[src/rtl/math_sub_fab_pkg.sv]
// Shared math utility helpers for the fabric adder/subtractor family.
// Latency: n/a (elaboration-time functions only).
// Backpressure: n/a.
// Contents: slice_width()       - bits per pipeline slice for a WIDTH/LATENCY pair
//           width_is_multiple() - legality check, WIDTH must split evenly into slices
package math_sub_fab_pkg;

  // Each pipeline stage owns one slice, so there are LATENCY+1 slices.
  function automatic int slice_width(input int width, input int latency);
    return width / (latency + 1);
  endfunction

  function automatic bit width_is_multiple(input int width, input int latency);
    return (width % (latency + 1)) == 0;
  endfunction

endpackage

[src/rtl/shift_reg.sv]
// Generic enabled delay line, DEPTH stages of WIDTH bits; DEPTH=0 is a plain wire.
// Latency: DEPTH enabled clk cycles.
// Backpressure: none; ena low freezes every stage.
// Ports: clk, ena (advance), din (WIDTH), dout (WIDTH, din delayed DEPTH enabled cycles).
// Data stages carry no reset; consumers qualify them with their own valid.
module shift_reg #(
  parameter int WIDTH = 1,
  parameter int DEPTH = 1
) (
  input  logic             clk,
  input  logic             ena,
  input  logic [WIDTH-1:0] din,
  output logic [WIDTH-1:0] dout
);

  if (DEPTH == 0) begin : g_wire
    logic unused_ctrl;
    assign unused_ctrl = clk ^ ena;
    assign dout        = din;
  end else begin : g_regs
    logic [WIDTH-1:0] stg [DEPTH];

    always_ff @(posedge clk) begin
      if (ena) begin
        stg[0] <= din;
        for (int i = 1; i < DEPTH; i++) begin
          stg[i] <= stg[i-1];
        end
      end
    end

    assign dout = stg[DEPTH-1];
  end

endmodule

[src/rtl/math_sub_fab.sv]
// Signed fabric subtractor dout = dina - dinb (mod 2^WIDTH), sliced carry chain, plus overflow flag.
// Latency: LATENCY enabled clk cycles (0 = combinational); one op per enabled cycle.
// Backpressure: none; ena low holds all carries, valids and data stages.
// Ports: clk, rst_n (sync, active-low), ena, vld_in, dina/dinb (WIDTH, signed),
//        vld_out, dout (WIDTH, signed, top slice unregistered), ovf (signed overflow, 0 when !vld_out).
module math_sub_fab
  import math_sub_fab_pkg::*;
#(
  parameter int WIDTH   = 16,
  parameter int LATENCY = 1
) (
  input  logic             clk,
  input  logic             rst_n,
  input  logic             ena,
  input  logic             vld_in,
  input  logic [WIDTH-1:0] dina,
  input  logic [WIDTH-1:0] dinb,
  output logic             vld_out,
  output logic [WIDTH-1:0] dout,
  output logic             ovf
);

  localparam int NSL = LATENCY + 1;
  localparam int SW  = slice_width(WIDTH, LATENCY);
  localparam int SW1 = SW + 1;

  if (!width_is_multiple(WIDTH, LATENCY)) begin : g_bad_width
    $error("math_sub_fab: WIDTH must be a multiple of LATENCY+1");
  end

  // ci[n] is the carry into slice n. Subtraction is a + ~b + 1, so the
  // chain starts with carry 1 and carry-out means "no borrow".
  logic ci [NSL];
  logic sa;
  logic sb;

  assign ci[0] = 1'b1;

  for (genvar n = 0; n < NSL; n++) begin : g_slc
    logic [SW-1:0] a_d;
    logic [SW-1:0] b_d;

    // Slice n works on its word n cycles after the bottom slice, in step
    // with the registered carry arriving from below.
    shift_reg #(.WIDTH(SW), .DEPTH(n)) u_skew_a (
      .clk  (clk),
      .ena  (ena),
      .din  (dina[n*SW +: SW]),
      .dout (a_d)
    );

    shift_reg #(.WIDTH(SW), .DEPTH(n)) u_skew_b (
      .clk  (clk),
      .ena  (ena),
      .din  (dinb[n*SW +: SW]),
      .dout (b_d)
    );

    if (n < LATENCY) begin : g_low
      logic [SW-1:0] sum;
      logic          co;
      logic          cq;

      // Zero-extend ~b explicitly: inverting after context widening would
      // put a 1 in the carry position.
      assign {co, sum} = {1'b0, a_d} + {1'b0, ~b_d} + SW1'(ci[n]);

      always_ff @(posedge clk) begin
        if (!rst_n) begin
          cq <= 1'b0;
        end else if (ena) begin
          cq <= co;
        end
      end

      assign ci[n+1] = cq;

      // Hold this slice's result until the top slice finishes the same word.
      shift_reg #(.WIDTH(SW), .DEPTH(LATENCY - n)) u_deskew (
        .clk  (clk),
        .ena  (ena),
        .din  (sum),
        .dout (dout[n*SW +: SW])
      );
    end else begin : g_top
      assign dout[n*SW +: SW] = a_d + ~b_d + SW'(ci[n]);
      assign sa               = a_d[SW-1];
      assign sb               = b_d[SW-1];
    end
  end

  if (LATENCY == 0) begin : g_vld_comb
    assign vld_out = vld_in;
  end else begin : g_vld_pipe
    logic [LATENCY-1:0] vld_q;

    always_ff @(posedge clk) begin
      if (!rst_n) begin
        vld_q <= '0;
      end else if (ena) begin
        vld_q <= LATENCY'({vld_q, vld_in});
      end
    end

    assign vld_out = vld_q[LATENCY-1];
  end

  // Overflow only when operand signs differ and the result sign departs from the minuend.
  assign ovf = vld_out && (sa != sb) && (dout[WIDTH-1] != sa);

endmodule

[config.mk]
export PLATFORM = asap7
export DESIGN_NAME = math_sub_fab
export DESIGN_NICKNAME = d
export VERILOG_FILES = /design/src/rtl/math_sub_fab_pkg.sv /design/src/rtl/shift_reg.sv /design/src/rtl/math_sub_fab.sv
export SDC_FILE = /design/constraint.sdc
export NUM_CORES = 1
export LEC_CHECK = 0
export ABC_AREA = 1
export ABC_CLOCK_PERIOD_IN_PS = 180
export BUFFER_PORTS_ARGS = -buffer_cell BUFx2_ASAP7_75t_R
export CAP_MARGIN = 20
export CORE_MARGIN = 1.2
export CORE_UTILIZATION = 39
export CORNER = BC
export CTS_CLUSTER_SIZE = 25
export DETAILED_ROUTE_END_ITERATION = 8
export PLACE_DENSITY_LB_ADDON = 0.3
export SLEW_MARGIN = 20
export SYNTH_ARGS = -nofsm -noshare
export SYNTH_HDL_FRONTEND = slang
export SYNTH_HIERARCHICAL = 1
export SYNTH_MINIMUM_KEEP_SIZE = 0
export SYNTH_SLANG_ARGS = --single-unit
[constraint.sdc]
# times in ps, capacitances in fF
create_clock -name clk -period 180 [get_ports clk]
set_input_delay 27 -clock clk [delete_from_list [all_inputs] [get_ports clk]]
set_output_delay 27 -clock clk [all_outputs]
set_load 3 [all_outputs]
# Yosys cells after proc, flatten, opt, wreduce, memory -nomap -nowiden
# Memories as Yosys holds them, arrays and structs flattened.
# Cells that the tools add are included.
[word_totals]
register_bits = 2
mem_bits_rw = 24
out_inout_bits = 18
memories = 3
[mem_list]
columns = ["memory", "words", "width", "rd", "rd_clocked_by_memory_dff", "wr", "line", "rtl"]
rows = [
  ["g_slc[0].g_low.u_deskew.g_regs.stg", 1, 8, 1, 0, 1, "shift_reg.sv:21", "logic [WIDTH-1:0] stg [DEPTH];"],
  ["g_slc[1].u_skew_a.g_regs.stg", 1, 8, 1, 0, 1, "shift_reg.sv:21", ""],
  ["g_slc[1].u_skew_b.g_regs.stg", 1, 8, 1, 0, 1, "shift_reg.sv:21", ""],
]
[op_classes]
add_sub_neg = 4
eq_ne = 2
n_mux = 2
bitwise_logic = 2
reduce_logical = 2
[op_table]
columns = ["operator", "n"]
rows = [
  ["$not A8 Y8", 2],
  ["$add A8 B8 Y9", 1],
  ["$add A9 B1 Y9 const B", 1],
  ["$add A8 B1 Y8", 1],
  ["$add A8 B8 Y8", 1],
  ["$logic_and A1 B1 Y1", 2],
  ["$mux W1", 2],
  ["$ne A1 B1 Y1", 2],
]

# Logic depth before layout (Yosys ltp)
# Gate-level depths: netlist of run 1.
# An unclocked memory read counts as a cell.
[depth]
ltp_word = 6
depth_mapped = 14
depth_no_buf = 13

# Hierarchy
# The synthesis of run 1 kept the hierarchy.
[modules_own_cells]
columns = ["mod", "n_inst", "cells_each", "area_per_inst_um2"]
rows = [
  ["math_sub_fab", 1, 138, 14.551],
  ["shift_reg at g_slc[0].g_low.u_deskew ...", 3, 34, 4.841],
  ["shift_reg at g_slc[0].u_skew_a ...", 2, 8, 0.583],
]

# Least setup slack after synthesis of run 1
# OpenSTA, ideal clock, no wires.
[synth_path]
kind = "register -> output"
from = "memory g_slc[1].u_skew_a/g_regs.stg[0][0] (netlist bit)"
to = "output port dout[14]"
t_arrival_ps = 178.0
required_ps = 153.0
setup_slack_ps = -25.0
stages_incl_launch_ff = 9
n_path_buf = 0
cell_sequence = "DFFHQNx1 INVx1 INVx1 FAx1 INVx1 FAx1 NAND3x1 NAND2x1 XOR2x2"
[synth_via]
elab_chain_len = 3
[synth_rtl]
columns = ["element", "line", "rtl"]
rows = [
  ["start: declaration", "shift_reg.sv:21", ""],
  ["$mem_v2 Z1 W8", "n/a", ""],
  ["net g_slc[1].a_d[0]", "math_sub_fab.sv:40", "logic [SW-1:0] a_d;"],
  ["$add A8 B8 Y8", "math_sub_fab.sv:86", "assign dout[n*SW +: SW] = a_d + ~b_d + SW'(ci[n]);"],
  ["$add A8 B1 Y8", "math_sub_fab.sv:86", ""],
  ["end: declaration", "math_sub_fab.sv:19", "output logic [WIDTH-1:0] dout,"],
]
# The timed path passes the listed nets, and every way through them passes these cells.

# Final worst setup path of run 1
# Ends and elaborated chain as after synthesis.

==> run_results.csv, run 1 <==
group,metric,value,unit
run,max-cap-violations,0,
critical_path,r2r-end,"vld_out$_SDFFE_PN0P_",
synth,netlist.area_leader.share,25.07,%
place,portBuffers,53,
cells_and_area,drive_above_1_share,44.87,%
cells_and_area,final_nets,382,
run_status,violations,"setup timing",
cells_and_area,num_antenna_cells,0,
detailed_routing,drc_errors,0,
synth,synth_area,30.24,um^2
critical_path,crit_required,153,ps
synth,yosysTopAreaCell,"DFFHQNx1",
clock_tree,cts_tree,"done",
min_path,hold_path.class,"primary input to flop",
critical_path,slowest_delay,42,ps
critical_path,crit_type,"flop to output port",
place,dp_hpwl,403.6,um
place,dpl-instance-area,36.60,um^2
timing,setup_slack,-78.68,ps
detailed_routing,first_pass_iters,2,
clock_tree,cts_sinks,26,
synth,synth_cell_types,24,
synth,yosysWarnings,37,
floorplanning,initial_utilization,40.01,%
global_routing,grt_max_degree,25,
detailed_routing,routedWlPerCell,1.091,um
global_routing,grt_pass1_wl,800,um
place,dp.cells,383,
synth,syn_inst,256,
critical_path,cp-end-kind,"output port",
detailed_routing,wl_m2,173,um
detailed_routing,wl_m4,25,um
clock_tree,ctsRootBufferMaster,"BUFx2",
cells_and_area,fillerInstances,425,
synth,ys.flop_type,"DFFHQNx1",
timing,slew_violations,0,
detailed_routing,dr_wl_m3,208,um
critical_path,critPathTopFamily,"adder cells",
floorplanning,rows,32,
run_status,outcome,"finished with violations",
detailed_routing,first_iter_violations,13,
critical_path,crit_path_start_kind,"flop",
timing,fmax,3.866,GHz
synth,synth.net_count,296,
clock_tree,cts_setup_buffers,0,
critical_path,reg2reg_depth,3,
power,p_total,0.8091,mW
synth,ys_async_sr_fraction,0,%
synth,synth_seq_cells,26,
timing,worstMarginPinSlew,53.76,ps
floorplanning,die_area,125.6,um^2
timing,setup_viol,9,
floorplanning,fp.dieH,11.21,um
global_routing,grt.total_usage,4.763,%
synth,syn-mean-instance-area,0.1181,um^2
critical_path,worst-path-stages,9,
floorplanning,ios,54,
critical_path,crit_start,"g_slc[1].u_skew_a/g_regs.stg[0][0]$_DFFE_PP_",
synth,yosysSeqAreaShare,25.07,%
min_path,min_from,"ena",
timing,finClkSkew,0,ps
critical_path,endpoint,"dout[14]",
synth,synth.area.top_cells,"DFFHQNx1, OAI21x1, NAND2x1",
critical_path,worstReg2RegStart,"vld_out$_SDFFE_PN0P_",
timing,rsz0062_at_grt,"true",
detailed_routing,final_antenna_net_count,0,
power,power_leakage,23.66,nW
global_routing,overflow,0,
critical_path,path_cells,"INVx1 > INVx1 > FAx1 > INVx1 > FAx1 > NAND3x1 > NAND2x1 > XOR2x2 > BUFx6f",
global_routing,first_global_vias,2136,
detailed_routing,wirelength,442,um
cells_and_area,final_cell_count_no_fill,405,
clock_tree,cts_buffers,3,
critical_path,r2r_slack,84,ps
place,gp_congestion,0.5239,
clock_tree,clk_latency,36,ps
timing,slew_headroom,83.20,%
critical_path,crit_fanout,3,
cells_and_area,final_area,38.67,um^2
cells_and_area,area_growth,27.87,%
critical_path,path_buf_inv,4,
critical_path,arrival,232,ps
timing,hold_violations,0,
clock_tree,htree_levels,1,
critical_path,cpMostUsedCell,"INVx1",
critical_path,slowest_stage,"DFFHQNx1",
clock_tree,clk_pin_slew,33,ps
power,power_density,20920,mW/mm^2
floorplanning,die_width,11.21,um
detailed_routing,viasPerCell,4.889,
power,ir_drop,4965,uV
clock_tree,clockBufferDepth,2,
detailed_routing,vias,1980,
floorplanning,core,75.58,um^2
timing,min_period_over_period,143.7,%
timing,period_needed,258.7,ps
==> per-stage QoR <==
| stage | TNS, ps | utilization [%] | hold WS [ps] | setup WS [ps] |
|---|---|---|---|---|
| after floorplan | -141.1 | - | 25.75 | -22.73 |
| after CTS | -607.9 | 51.06 | 0.6493 | -81.61 |
| final | -579.4 | 51.16 | 7.348 | -78.68 |
| after global placement | -285.2 | 48.42 | 34.76 | -33.55 |
| after global routing | -696.0 | 51.16 | 5.939 | -93.06 |
| after detailed placement | -307.9 | 48.42 | 35.09 | -36.23 |
==> placed cells by master (no fill, tap or decap), types with 3 or more instances in the layout <==
cell,instances
INVx2,7
NAND2x1,38
FAx1,4
NAND3x1,3
XOR2x2,15
BUFx2,65
NOR2x1,16
NAND2x2,10
XNOR2x2,5
BUFx3,34
BUFx6f,7
INVx1,50
OA21x2,3
DFFHQNx1,26
AOI21x1,10
OAI21x1,35
==> layout make-up <==
class,instances,area [um^2],area share (%)
Multi-Input combinational cell,150,17.69,45.74
Timing Repair Buffer,103,8.515,22.02
Sequential cell,26,7.582,19.61
Inverter,58,2.683,6.938
Tap cell,64,1.866,4.827
Clock buffer,4,0.3353,0.8673
==> worst min-delay path by stage <==
stage	endpoint	depth (start not counted)
2_1_floorplan	g_slc[0].g_low.cq$_SDFFE_PN0P_	2
3_3_place_gp	g_slc[0].g_low.u_deskew/g_regs.stg[0][4]$_DFFE_PP_	1
3_5_place_dp	g_slc[0].g_low.u_deskew/g_regs.stg[0][4]$_DFFE_PP_	1
4_1_cts	g_slc[1].u_skew_b/g_regs.stg[0][6]$_DFFE_PP_	3
5_1_grt	g_slc[1].u_skew_b/g_regs.stg[0][1]$_DFFE_PP_	2
6_report	g_slc[1].u_skew_b/g_regs.stg[0][1]$_DFFE_PP_	2
==> state kept, by name, summed over array words and instances (netlist names) <==
signal,flops
g_slc.u_skew_a/g_regs.stg,8
vld_out,1
g_slc.u_skew_b/g_regs.stg,8
g_slc.g_low.u_deskew/g_regs.stg,8
g_slc.g_low.cq,1
==> cell families (layout without fill, tap and decap cells) <==
group	count (synthesis)	after routing	share of synthesized area [%]
flops	26	26	25.07
xor+xnor	23	23	12.34
compound gates	51	51	19.33
buf+inv	80	165	16.63
simple gates	72	72	23.92
fa+ha+maj	4	4	2.700
==> worst register-to-register path: stages, from the launching register on <==
cell      delay (ps)
DFFHQNx1          47
INVx1             12
OA21x2            17
OA21x2            15
==> cell usage after synthesis (3+ instances only) <==
cell and number:
OAI21x1 35, AOI21x1 10, OA21x2 3, XOR2x2 15, NOR2x1 17, BUFx2 16
INVx2 7, BUFx6f 3, FAx1 4, INVx1 51, NAND3x1 3, DFFHQNx1 26
NAND2x2 10, XNOR2x2 5, NAND2x1 38, BUFx12f 3
==> metal layers <==
metal	vias up	track usage, %	share of wire [%]
M7	-	0	0
M1	902	-	-
M2	985	9.852	39
M3	62	9.400	47
M5	0	2.610	7.9
M6	0	0	0
M4	31	1.389	5.7
==> power by group <==
part	switching [mW]	total, mW	internal (mW)	leakage, nW
registers	0.0180	0.266	0.248	4.03
logic	0.213	0.440	0.227	19.4
clock network	0.0673	0.104	0.0363	0.217
total	0.298	0.809	0.511	23.7
==> timing repair <==
action / in CTS / in global routing
hold buffers: 17 / 1
pin swaps: 7 / 1
hold endpoints to repair: 17 / 1
setup endpoints to repair: 9 / 9
resized for setup: 14 / 0
(Power assumes the default switching activity.)
==> run 2, diff against run 1 <==
--- a/config.mk
+++ b/config.mk
@@ -12,9 +12,11 @@
 export CORE_MARGIN = 1.2
 export CORE_UTILIZATION = 39
 export CORNER = BC
+export CTS_BUF_LIST = BUFx16f_ASAP7_75t_R
 export CTS_CLUSTER_SIZE = 25
 export DETAILED_ROUTE_END_ITERATION = 8
 export PLACE_DENSITY_LB_ADDON = 0.3
+export SETUP_SLACK_MARGIN = 40.0
 export SLEW_MARGIN = 20
 export SYNTH_ARGS = -nofsm -noshare
 export SYNTH_HDL_FRONTEND = slang
==> run 2 against run 1 <==
  * The run still ends with setup timing unresolved
  * Flip-flop and latch count did not move
  * Critical endpoint is now dout[13]
  * Largest power group unchanged
  * Hold slack improved by 1.5 ps
  * Setup slack gained 13 ps
  * Routed wire length fell by 1.8%
  * Sequential power about the same
  * Clock skew did not move
  * Sequential share of layout area up 0.18 points
==> run_results.csv, run 2 (same netlist as run 1, synthesis figures left out) <==
group,metric,value,unit
global_routing,grt_use_m4,1.647,%
critical_path,cp-end-kind,"output port",
detailed_routing,drc_errors,0,
global_routing,grt_pass1_wl,787,um
clock_tree,cts_tree,"done",
floorplanning,die_area,125.6,um^2
power,clkPwrFrac,25.0,%
power,sequentialPowerShare,28.5,%
timing,fmax,4.073,GHz
min_path,min_from,"rst_n",
floorplanning,die_width,11.21,um
power,power.switching,0.3124,mW
clock_tree,clk_pin_slew,9,ps
cells_and_area,reg.largest.list,"g_slc.g_low.u_deskew/g_regs.stg x8, g_slc.u_skew_a/g_regs.stg x8, g_slc.u_skew_b/g_regs.stg x8",
clock_tree,clockBufferDepth,2,
critical_path,worstReg2RegStart,"vld_out$_SDFFE_PN0P_",
timing,setup_slack,-65.51,ps
global_routing,use_m2,9.861,%
critical_path,worst-path-stages,11,
place,gp_congestion,0.5226,
critical_path,r2r-end,"vld_out$_SDFFE_PN0P_",
run_status,outcome,"finished with violations",
critical_path,slowest_stage,"DFFHQNx1",
clock_tree,cts_sinks,26,
critical_path,path_cells,"INVx1 > INVx1 > FAx1 > BUFx3 > NOR2x2 > INVx2 > NAND2x1 > OAI21x1 > AO21x1 > XOR2x2 > BUFx6f",
timing,worstMarginPinSlew,81.00,ps
critical_path,endpoint,"dout[13]",
detailed_routing,first_pass_iters,2,
timing,slew_headroom,74.69,%
clock_tree,cts_buffers,3,
clock_tree,htree_levels,1,
clock_tree,ctsRootBufferMaster,"BUFx16f",
power,p_int,0.6281,mW
critical_path,crit_path_start_kind,"flop",
timing,hold_violations,0,
timing,slew_violations,0,
critical_path,crit_type,"flop to output port",
power,p_total,0.9405,mW
floorplanning,fp.dieH,11.21,um
power,power_leakage,23.98,nW
critical_path,cpMostUsedCell,"INVx1",
timing,min_period_over_period,136.4,%
timing,period_needed,245.5,ps
critical_path,crit_start,"g_slc[1].u_skew_a/g_regs.stg[0][0]$_DFFE_PP_",
min_path,hold_path.class,"primary input to flop",
power,ir_drop,7794,uV
critical_path,r2r_slack,87,ps
detailed_routing,viasPerCell,4.930,
critical_path,crit_fanout,3,
cells_and_area,area_growth,26.71,%
critical_path,reg2reg_depth,3,
cells_and_area,final_nets,364,
critical_path,slowest_delay,37,ps
power,sw_frac_of_total,33.22,%
cells_and_area,final_common_cell,"INVx1",
detailed_routing,vias,1908,
run_status,violations,"setup timing",
detailed_routing,wirelength,434,um
cells_and_area,layout_common_cells,"INVx1, BUFx2, NAND2x1",
floorplanning,core,75.58,um^2
critical_path,crit_required,153,ps
critical_path,arrival,219,ps
floorplanning,initial_utilization,40.01,%
detailed_routing,first_iter_violations,20,
global_routing,grt_max_degree,28,
critical_path,path_buf_inv,5,
global_routing,first_global_vias,2056,
floorplanning,rows,32,
floorplanning,ios,54,
global_routing,grt_util_m3,9.127,%
place,portBuffers,53,
run,max-cap-violations,0,
place,dp_hpwl,398.4,um
cells_and_area,num_antenna_cells,0,
cells_and_area,drive_above_1_share,42.72,%
power,pwr-share-comb,46.5,%
cells_and_area,postLayoutCoreUtil,50.69,%
detailed_routing,routedWlPerCell,1.121,um
global_routing,grt.busiest_layer,"M2",
power,power_density,24550,mW/mm^2
timing,rsz0062_at_grt,"true",
global_routing,grt.total_usage,4.741,%
clock_tree,clk_latency,29,ps
detailed_routing,final_antenna_net_count,0,
timing,finClkSkew,0,ps
global_routing,overflow,0,
critical_path,critPathTopFamily,"buffers and inverters",
timing,setup_viol,8,
==> run 2: changes by cell type in the layout (fill, tap and decap cells not counted), sizes merged <==
| cell | delta |
|---|---|
| BUF | -19 |
| INV | +1 |
==> run 2: worst min path at each step <==
stage                                                         end  slack [ps]  cells past startpoint
6_report                           g_slc[0].g_low.cq$_SDFFE_PN0P_           9                      3
5_1_grt              g_slc[1].u_skew_b/g_regs.stg[0][1]$_DFFE_PP_           9                      3
2_1_floorplan                      g_slc[0].g_low.cq$_SDFFE_PN0P_          26                      2
4_1_cts                            g_slc[0].g_low.cq$_SDFFE_PN0P_           8                      3
3_3_place_gp   g_slc[0].g_low.u_deskew/g_regs.stg[0][4]$_DFFE_PP_          35                      1
3_5_place_dp   g_slc[0].g_low.u_deskew/g_regs.stg[0][7]$_DFFE_PP_          35                      1
==> run 2: worst reg2reg max path, delay by kind of cell (launching register included) <==
family / cells / stage delay [ps]
DFF: 1 / 41
AOI/OAI and AO/OA: 2 / 33
buffers and inverters: 1 / 12
==> run 2: final cells by class <==
type | instances | area [um^2]
Tap cell | 64 | 1.866
Timing Repair Buffer | 85 | 7.334
Multi-Input combinational cell | 150 | 17.80
Inverter | 58 | 2.712
Clock inverter | 1 | 0.05832
Fill cell | 444 | 37.27
Clock buffer | 3 | 0.9623
Sequential cell | 26 | 7.582
==> run 2: per-stage QoR <==
stage | setup slack (ps) | std cells | TNS (ps) | hold WS [ps] | area [um^2]
6_report | -65.51 | 387 | -437.9 | 8.868 | 38.32
5_1_grt | -75.48 | 387 | -520.4 | 8.571 | 38.32
3_3_place_gp | -35.67 | 382 | -284.7 | 34.81 | 36.46
3_5_place_dp | -37.56 | 382 | -297.9 | 35.03 | 36.46
4_1_cts | -68.57 | 386 | -453.8 | 8.423 | 38.10
2_1_floorplan | -22.73 | 256 | -140.0 | 25.75 | 30.56
==> run 2: repair_timing <==
item / 4_1_cts / 5_1_grt
setup buffers: 0 / 1
hold buffers: 0 / 0
pin swaps: 10 / 3
endpoints found under the hold margin: 0 / 0
gates resized for setup: 18 / 3
cloned: 0 / 0
setup endpoints to repair: 15 / 14
==> run 2: routing by layer <==
layer	vias to the layer above	wire, um
M6	0	0
M7	-	0
M2	949	169
M1	865	-
M5	0	33
M3	61	201
M4	33	30
==> run 2: power groups by stage <==
stage	clock (mW)	combinational, mW	sequential [mW]
after detailed placement	0	0.404	0.273
after global routing	0.245	0.459	0.269
after CTS	0.237	0.437	0.268
final	0.236	0.437	0.268
after floorplan	0	0.301	0.274
after global placement	0	0.402	0.273
==> run 3, diff against run 2 <==
--- a/config.mk
+++ b/config.mk
@@ -20,6 +20,4 @@
 export SLEW_MARGIN = 20
 export SYNTH_ARGS = -nofsm -noshare
 export SYNTH_HDL_FRONTEND = slang
-export SYNTH_HIERARCHICAL = 1
-export SYNTH_MINIMUM_KEEP_SIZE = 0
 export SYNTH_SLANG_ARGS = --single-unit
==> run 3 against run 2 <==
  * Hold slack better by 1.5 ps
  * Critical path depth shrank 2
  * Die area decreased by 13%
  * Largest cell class unchanged
  * The flow still finishes with violations (setup timing)
  * Critical endpoint is now dout[14]
  * Largest power group unchanged
==> run_results.csv, run 3 <==
group,metric,value,unit
run_status,outcome,"finished with violations",
run_status,violations,"setup timing",
cells_and_area,reg.largest.list,"g_slc.g_low.u_deskew.g_regs.stg x8, g_slc.u_skew_a.g_regs.stg x8, g_slc.u_skew_b.g_regs.stg x8",
cells_and_area,layout_common_cells,"BUFx2, NOR2x1, BUFx3",
cells_and_area,num_antenna_cells,0,
cells_and_area,area_growth,36.87,%
global_routing,overflow,0,
clock_tree,clk_pin_slew,10,ps
global_routing,use_m2,9.076,%
critical_path,crit_fanout,3,
synth,netlist.area_leader.share,30.14,%
timing,rsz0062_at_grt,"true",
synth,synth.area.top_cells,"DFFHQNx1, NOR2x1, AO21x1",
synth,synth_comb_area_leader,"simple AND/OR/NAND/NOR gates",
timing,finClkSkew,0,ps
cells_and_area,fillerInstances,351,
clock_tree,ctsRootBufferMaster,"BUFx16f",
cells_and_area,final_nets,331,
critical_path,crit_path_start_kind,"flop",
timing,worstMarginPinSlew,65.17,ps
global_routing,grt_max_degree,21,
timing,hold_violations,0,
floorplanning,initial_utilization,40.46,%
detailed_routing,final_antenna_net_count,0,
floorplanning,core,62.15,um^2
clock_tree,cts_buffers,3,
cells_and_area,final_common_cell,"BUFx2",
timing,fmax,4.179,GHz
floorplanning,die_area,108.8,um^2
critical_path,arrival,212,ps
detailed_routing,first_pass_iters,2,
detailed_routing,first_iter_violations,33,
synth,yosysWarnings,1,
cells_and_area,seq_area,7.582,um^2
floorplanning,ios,54,
synth,synth_cell_types,27,
critical_path,cp-end-kind,"output port",
power,ir_drop,10340,uV
place,gp_congestion,0.5344,
cells_and_area,multi_input_area,15.37,um^2
power,pwr-share-comb,42.9,%
synth,syn-mean-instance-area,0.1192,um^2
synth,synthAdderAreaFrac,4.000,%
global_routing,grt_pass1_wl,711,um
power,sw_frac_of_total,30.78,%
synth,syn_inst,211,
cells_and_area,drive_above_1_share,45.52,%
power,power_density,25240,mW/mm^2
timing,min_period_over_period,132.9,%
clock_tree,clockBufferDepth,2,
min_path,hold_path.class,"primary input to flop",
global_routing,grt_use_m4,1.654,%
synth,synth.most_common_cell,"NOR2x1",
detailed_routing,vias,1755,
detailed_routing,drc_errors,0,
timing,period_needed,239.3,ps
global_routing,first_global_vias,1850,
synth,synth_compound_area_share,20.00,%
global_routing,grt.total_usage,4.831,%
floorplanning,rows,29,
detailed_routing,wirelength,403,um
power,sequentialPowerShare,30.9,%
clock_tree,cts_sinks,26,
detailed_routing,viasPerCell,5.043,
timing,slew_headroom,79.63,%
power,p_int,0.6014,mW
clock_tree,hold_buffers,0,
power,clkPwrFrac,26.2,%
global_routing,grt.busiest_layer,"M3",
floorplanning,die_width,10.43,um
clock_tree,cts_tree,"done",
synth,ys.flop_type,"DFFHQNx1",
critical_path,crit_type,"flop to output port",
power,power.switching,0.2675,mW
synth,ys_async_sr_fraction,0,%
timing,setup_slack,-59.29,ps
synth,synthTopCellsByCount,"NOR2x1, INVx1, DFFHQNx1",
synth,yosysSeqAreaShare,30.14,%
clock_tree,clk_latency,28,ps
critical_path,crit_required,153,ps
global_routing,grt_util_m3,9.548,%
synth,synth_area,25.15,um^2
place,pre_cts_slack,-31.38,ps
synth,synth.net_count,250,
clock_tree,htree_levels,1,
synth,yosys.area_share.simple,25.10,%
place,portBuffers,53,
synth,synth_xor_xnor_area_share,11.77,%
detailed_routing,routedWlPerCell,1.158,um
timing,setup_viol,8,
run,max-cap-violations,0,
synth,synth_seq_cells,26,
power,power_leakage,21.68,nW
floorplanning,fp.dieH,10.43,um
place,dp_hpwl,367.4,um
timing,slew_violations,0,
synth,yosysTopAreaCell,"DFFHQNx1",
timing,hold_slack,10.41,ps
-- run 3: cell types whose count changed in the layout (fill, tap and decap cells not counted), sizes merged, moves of 4 or more --
cell	previous run	this run
NAND2	48	21
OAI21	35	9
AO21	2	25
INV	59	40
NOR2	18	34
AOI21	10	6
BUF	88	84
OA21	3	7
-- run 3: worst max-delay path: stages, from the launching register on --
cell,delay (ps)
DFFHQNx1,38
INVx1,10
FAx1,20
INVx2,12
FAx1,20
INVx1,12
OR4x1,27
NAND2x1,11
XOR2x1,16
BUFx3,15
-- run 3: area by class of cell --
class	instances	share of cell area [%]
multi-input combinational	140	44.64
timing repair buffer	81	19.82
clock buffer	3	2.795
tap	58	4.913
sequential	26	22.02
inverter	40	5.803
-- run 3: power by group through the flow --
stage	registers (mW)	logic, mW	clock network [mW]
floorplan	0.275	0.246	0
global placement	0.273	0.358	0
detailed placement	0.274	0.360	0
CTS	0.269	0.377	0.229
global route	0.270	0.391	0.236
finish	0.269	0.373	0.227
-- run 3: path summary, 6_finish.rpt --
| kind | end | cells after the start | startpoint | slack (ps) |
|---|---|---|---|---|
| max | dout[14] | 9 | g_slc[1].u_skew_b.g_regs.stg[0][0]$_DFFE_PP_ | -59 |
| min | g_slc[1].u_skew_b.g_regs.stg[0][7]$_DFFE_PP_ | 2 | dinb[15] | 10 |
| max reg2reg | g_slc[1].u_skew_a.g_regs.stg[0][1]$_DFFE_PP_ | 3 | g_slc[1].u_skew_a.g_regs.stg[0][1]$_DFFE_PP_ | 88 |
| min reg2reg | g_slc[0].g_low.u_deskew.g_regs.stg[0][6]$_DFFE_PP_ | 3 | g_slc[0].g_low.u_deskew.g_regs.stg[0][6]$_DFFE_PP_ | 45 |
-- run 3: metrics by stage --
stage	TNS, ps	utilization (%)	area (um^2)	power [mW]	std cells
floorplan	-50.85	-	25.33	0.5210	211
global placement	-163.4	53.11	33.01	0.6312	345
detailed placement	-170.4	53.11	33.01	0.6331	345
CTS	-380.9	55.38	34.42	0.8755	348
global route	-448.8	55.38	34.42	0.8971	348
finish	-367.1	55.38	34.42	0.8689	348
-- run 3: cell families after synthesis --
| group | Yosys count |
|---|---|
| XOR/XNOR | 18 |
| adder cells (fa/ha/maj) | 6 |
| AO/OA/AOI/OAI | 50 |
| flip-flops | 26 |
| buffers and inverters | 45 |
| AND/OR/NAND/NOR | 66 |
-- run 3: metal layers --
metal / routed length, um / up-vias
M3: 186 / 56
M1: - / 790
M2: 149 / 881
M7: 0 / -
M5: 42 / 0
M4: 25 / 28
M6: 0 / 0
-- run 3: what timing repair did --
action	4_1_cts	5_1_grt
setup buffers	0	0
pin swaps	9	5
gates resized for setup	15	0
endpoints found under the setup margin	12	11
